File: src/rtl/mem_access_pkg.sv
// mem_access_pkg: memory-op, size, excode and state encodings shared by the memory stage
package mem_access_pkg;
  typedef enum logic [3:0] {OP_NONE, OP_LB, OP_LBU, OP_LH, OP_LHU, OP_LW, OP_SB, OP_SH, OP_SW} mem_op_e;
  typedef enum logic [1:0] {IDLE, REQ, WAIT} state_e;
  localparam logic [4:0] EX_OV = 5'h0c;
  localparam logic [4:0] EXC_ADEL = 5'h04;
  localparam logic [4:0] EXC_ADES = 5'h05;
  localparam logic [1:0] SZ_BYTE = 2'd0;
  localparam logic [1:0] SZ_HALF = 2'd1;
  localparam logic [1:0] SZ_WORD = 2'd2;
  function automatic logic is_load(input logic [3:0] op);
    return op != OP_NONE && op <= OP_LW;
  endfunction
  function automatic logic is_half(input logic [3:0] op);
    return op == OP_LH || op == OP_LHU || op == OP_SH;
  endfunction
  function automatic logic is_word(input logic [3:0] op);
    return op == OP_LW || op == OP_SW;
  endfunction
  function automatic logic [1:0] size_of(input logic [3:0] op);
    return is_word(op) ? SZ_WORD : is_half(op) ? SZ_HALF : SZ_BYTE;
  endfunction
endpackage

File: src/rtl/mem_align.sv
// mem_align: store-lane replication and load lane extraction with sign/zero extension
module mem_align
  import mem_access_pkg::*;
(
  input  logic [3:0]  st_op,
  input  logic [31:0] store_data,
  input  logic [3:0]  ld_op,
  input  logic [1:0]  lane,
  input  logic [31:0] rdata,
  output logic [31:0] wdata,
  output logic [31:0] load_data
);
  logic [7:0]  b;
  logic [15:0] h;
  assign wdata = st_op == OP_SB ? {4{store_data[7:0]}} : st_op == OP_SH ? {2{store_data[15:0]}} : store_data;
  assign b = rdata[{lane, 3'b000} +: 8];
  assign h = lane[1] ? rdata[31:16] : rdata[15:0];
  always_comb begin
    load_data = ld_op == OP_LB  ? {{24{b[7]}}, b} :
                ld_op == OP_LBU ? {24'h0, b} :
                ld_op == OP_LH  ? {{16{h[15]}}, h} :
                ld_op == OP_LHU ? {16'h0, h} : rdata;
  end
endmodule

File: src/rtl/mem_access.sv
// mem_access: memory stage with alignment exceptions and a split request/response data bus
module mem_access #(
  parameter int         ADDR_W   = 32,
  parameter logic [4:0] EXC_ADEL = 5'h04,
  parameter logic [4:0] EXC_ADES = 5'h05
) (
  input  logic              clk,
  input  logic              rst,
  input  logic              exe_valid,
  input  logic [3:0]        mem_op,
  input  logic [ADDR_W-1:0] alu_out,
  input  logic [31:0]       store_data,
  input  logic              exe_cp0_ex,
  input  logic [4:0]        exe_cp0_excode,
  input  logic              flush,
  output logic              data_req,
  output logic              data_wr,
  output logic [1:0]        data_size,
  output logic [ADDR_W-1:0] data_addr,
  output logic [31:0]       data_wdata,
  input  logic              data_addr_ok,
  input  logic              data_data_ok,
  input  logic [31:0]       data_rdata,
  output logic [31:0]       mem_rdata,
  output logic              mem_done,
  output logic              mem_cp0_ex,
  output logic [4:0]        mem_cp0_excode,
  output logic [ADDR_W-1:0] badvaddr,
  output logic              stall
);
  import mem_access_pkg::*;
  state_e state, state_n;
  logic [3:0]        op_q;
  logic [ADDR_W-1:0] addr_q;
  logic [1:0]        size_q;
  logic [31:0]       wdata_q, wdata_n, load_data;
  logic              cancel, misaligned, start, fin, done_n;
  mem_align u_align (
    .st_op(mem_op), .store_data(store_data), .ld_op(op_q), .lane(addr_q[1:0]),
    .rdata(data_rdata), .wdata(wdata_n), .load_data(load_data)
  );
  assign misaligned = (is_half(mem_op) & alu_out[0]) | (is_word(mem_op) & |alu_out[1:0]);
  assign start = state == IDLE & exe_valid & mem_op != 4'd0 & !exe_cp0_ex & !misaligned & !flush;
  assign mem_cp0_ex = exe_cp0_ex | (exe_valid & misaligned);
  assign mem_cp0_excode = exe_cp0_ex ? exe_cp0_excode : is_load(mem_op) ? EXC_ADEL : EXC_ADES;
  assign data_req = state == REQ;
  assign data_wr = op_q >= OP_SB;
  assign data_size = size_q;
  assign data_addr = {addr_q[ADDR_W-1:2], 2'b00};
  assign data_wdata = wdata_q;
  assign stall = start | state == REQ | (state == WAIT & !data_data_ok);
  // an accepted request must drain its response even when flushed; only its effects are dropped
  assign fin = data_data_ok & ((state == REQ & data_addr_ok) | state == WAIT);
  assign done_n = fin & !cancel & !flush;
  always_ff @(posedge clk or posedge rst) begin
    if (rst) state <= IDLE;
    else state <= state_n;
  end
  always_comb begin
    state_n = state;
    state_n = state == IDLE ? (start ? REQ : IDLE) :
              state == REQ  ? (data_addr_ok ? (data_data_ok ? IDLE : WAIT) : (flush ? IDLE : REQ)) :
              (data_data_ok ? IDLE : WAIT);
  end
  always_ff @(posedge clk or posedge rst) begin
    if (rst) begin
      op_q <= '0;
      addr_q <= '0;
      size_q <= '0;
      wdata_q <= '0;
      cancel <= 1'b0;
      mem_rdata <= '0;
      mem_done <= 1'b0;
      badvaddr <= '0;
    end else begin
      if (start) begin
        op_q <= mem_op;
        addr_q <= alu_out;
        size_q <= size_of(mem_op);
        wdata_q <= wdata_n;
      end
      cancel <= state_n != IDLE & (cancel | flush);
      mem_done <= done_n;
      if (done_n & is_load(op_q)) mem_rdata <= load_data;
      if (exe_valid & misaligned) badvaddr <= alu_out;
    end
  end
endmodule

File: config.mk
export PLATFORM = asap7
export DESIGN_NAME = mem_access
export DESIGN_NICKNAME = d
export VERILOG_FILES = /design/src/rtl/mem_access_pkg.sv /design/src/rtl/mem_align.sv /design/src/rtl/mem_access.sv
export SDC_FILE = /design/constraint.sdc
export NUM_CORES = 1
export LEC_CHECK = 0
export BUFFER_PORTS_ARGS = -buffer_cell BUFx2_ASAP7_75t_R
export CORE_ASPECT_RATIO = 1.2
export CORE_MARGIN = 0.5
export CORE_UTILIZATION = 29
export CORNER = BC
export DETAILED_ROUTE_END_ITERATION = 10
export SYNTH_ARGS = -nofsm -noshare
export SYNTH_HDL_FRONTEND = slang
export SYNTH_SLANG_ARGS = --single-unit
File: constraint.sdc
# times in ps, capacitances in fF
create_clock -name clk -period 290 [get_ports clk]
set_input_delay 43.5 -clock clk [delete_from_list [all_inputs] [get_ports clk]]
set_output_delay 43.5 -clock clk [all_outputs]
set_load 10 [all_outputs]
==> impl_metrics.json <==
{
  "dieHeight_um": 22.9,
  "cts_sinks": 138,
  "timing.final.crit_period_ps": 258,
  "postLayoutCoreUtil_pct": 38.5,
  "crit_chain": "AND5x1, NAND2x2, NOR2x2, OR3x1, BUFx2",
  "cp.arrival_ps": 215,
  "place_ws_ps": 48.5,
  "place.gp.congestion": 0.559,
  "finalSetupTns_ps": 0,
  "p_sw_mw": 1.68,
  "grt.total_usage_pct": 8.63,
  "p_per_area_nw_per_um2": 25100,
  "via_per_inst": 6.64,
  "synth_area_leaders": "DFFASRHQNx1, OA21x2, OR3x1, AO21x1, INVx1",
  "timing.reg2reg.setup_slack_ps": 45,
  "netlist_area_um2": 116,
  "swShare_pct": 43.8,
  "cap_violations": 0,
  "htreeDepth": 4,
  "syn_inst": 895,
  "ant_nets": 0,
  "drt_iter0_markers": 148,
  "combinationalPowerShare_pct": 46.0,
  "antennaDiodeCount": 0,
  "avgSynthCellArea_um2": 0.130,
  "p_clk_share_pct": 25.8,
  "grt_first_pass_wirelength_um": 4800,
  "route.detailed.drc": 0,
  "fp.dieW_um": 19.3,
  "whs_ps": 4.49,
  "clk_path_buf_depth": 2,
  "slew_viol_final": 0,
  "synth_top_area_share_pct": 45.0,
  "crit_start": "state[0]$_DFF_PP0_",
  "final-seq-area_um2": 52.3,
  "peakVddDrop_uv": 7510,
  "start_util_pct": 29.2,
  "power_mw": 3.84,
  "criticalPathCategory": "reg2out",
  "skew_ps": 8.94,
  "cts_root_buf": "BUFx8",
  "row_count": 81,
  "setup_violations": 0,
  "clk-insertion-delay-late_ps": 63,
  "status": "finished, final reports clean",
  "fillCellCount": 2032,
  "cpMaxStageDelayCell": "DFFASRHQNx1",
  "rsz0062_at_grt": "no",
  "ys_ff_latch": 138,
  "drive_gt1_share_pct": 45.3,
  "ioPinCount": 252,
  "synth_top_cell_by_area": "DFFASRHQNx1",
  "detail_route.wirelength_um": 3130,
  "setup_ws_ps": 32.0,
  "hp-start": "alu_out[3]",
  "clkTransAtPathRegs_ps": 13,
  "coreArea_um2": 398,
  "multi_input_area_um2": 49.5,
  "grt_max_degree": 73,
  "cp_max_fo": 5,
  "startpoint_type": "flip-flop",
  "nets": 1397,
  "max_freq_mhz": 3880,
  "cp_slowest_stage_delay_ps": 52,
  "internal_power_mw": 2.16,
  "cts_setup_buffers": 0,
  "hold_class": "in2reg",
  "power_leakage_nw": 80.5,
  "cts_tree": "built",
  "grt.overflow.total": 0,
  "fp.dieArea_um2": 442,
  "slew_headroom_pct": 67.2,
  "ys_seq_area_share_pct": 45.0,
  "ys_warn_count": 1,
  "cts-buffers-inserted": 17,
  "hpwl_um": 2270,
  "finalCritPeriodShare_pct": 89.0,
  "timing.rr.start": "op_q[1]$_DFFE_PP0P_",
  "grt_pass1_vias": 9232,
  "synth.distinct_cells": 30,
  "worstMarginPinSlew_ps": 105,
  "firstDrtPassIters": 4,
  "vias": 9698,
  "io_buffers": 249,
  "required_ps": 247,
  "finalHoldViolCount": 0,
  "seqPwrFrac_pct": 28.2,
  "syn_to_final_growth_pct": 31.8,
  "avgRoutedWirePerCell_um": 2.14,
  "cp-end-kind": "output port"
}
[metrics by stage]
| stage | cell area [um2] | instances |
|---|---|---|
| after floorplan | 122 | 1033 |
| after global placement | 140 | 1372 |
| after detailed placement | 140 | 1372 |
| after CTS | 153 | 1459 |
| after global routing | 153 | 1460 |
| final | 153 | 1460 |
[logic make-up after synthesis]
kind of cell / share of synthesized area, %
other: 0.0753
XOR/XNOR: 0.138
AND/OR/NAND/NOR: 16.5
flip-flops: 45.0
AO/OA/AOI/OAI: 25.8
buffers and inverters: 12.5
[registers in the layout, summed over array words and instances (netlist names)]
name,cells
addr_q,32
badvaddr,32
data_wdata,32
mem_rdata,32
op_q,4
data_size,2
state,2
cancel,1
mem_done,1
[cell type report]
| class | count | share of cell area (%) |
|---|---|---|
| Sequential cell | 138 | 34.2 |
| Multi-Input combinational cell | 504 | 32.3 |
| Timing Repair Buffer | 333 | 16.5 |
| Inverter | 151 | 4.33 |
| Tie cell | 140 | 4.00 |
| Clock buffer | 18 | 3.62 |
| Tap cell | 162 | 3.08 |
| Clock inverter | 14 | 2.07 |
[worst max-delay path, delay by kind of cell (launching register included)]
| family | cells | cell delay (ps) |
|---|---|---|
| buf+inv | 1 | 24 |
| simple gates | 4 | 74 |
| flops | 1 | 52 |
[timing repair]
item,in CTS,in global routing
hold buffers,55,1
endpoints found under the hold margin,70,1
gates resized for setup,0,0
[routing by layer]
metal	part of all wire [%]	wire length, um	vias up	track usage [%]
M4	9.7	303	141	3.11
M2	38	1200	5358	19.5
M6	0	0	0	0
M1	-	-	3576	-
M3	48	1510	623	17.1
M7	0	0	-	0
M5	3.6	112	0	2.67
[cell usage after synthesis, drive strengths merged]
cell and instances:
INV 151, DFFASRHQN 138, OA21 136, BUF 100, OR3 83, AO21 81
AND2 51, AND3 25, OA211 24, NAND2 22, OAI21 21, OR4 20
AOI22 17, NOR2 5, OR2 5, AOI21 4, AND4 3, AND5 1
AO221 1, AO31 1, AO32 1, OA22 1, OA31 1, TIEHI 1
TIELO 1, XNOR2 1
[power by group through the flow]
stage / combinational, mW / clock (mW) / sequential, mW
2_1_floorplan: 1.47 / 0 / 1.08
3_3_place_gp: 1.75 / 0 / 1.09
3_5_place_dp: 1.75 / 0 / 1.10
6_report: 1.77 / 0.991 / 1.08
4_1_cts: 1.77 / 1.00 / 1.08
5_1_grt: 1.82 / 1.03 / 1.09
[placed cells by master (no fill, tap or decap), types with 24 or more instances in the layout]
cell type    instances
OA211x2             24
DFFASRHQNx1        138
TIEHIx1            138
OR3x1               83
AND2x2              51
INVx1              150
AND3x1              25
BUFx2              305
OA21x2             136
AO21x1              81
[path summary, 6_finish.rpt]
kind	to	depth (start not counted)
worst min-delay path	badvaddr[3]$_DFFE_PP0P_	3
max in group asynchronous	addr_q[29]$_DFFE_PP0P_	4
worst max-delay path	stall	5
min in group asynchronous	addr_q[27]$_DFFE_PP0P_	3
worst max register to register	mem_rdata[23]$_DFFE_PP0P_	6
worst min register to register	mem_rdata[16]$_DFFE_PP0P_	1
Power figures use the tool's default switching activity.
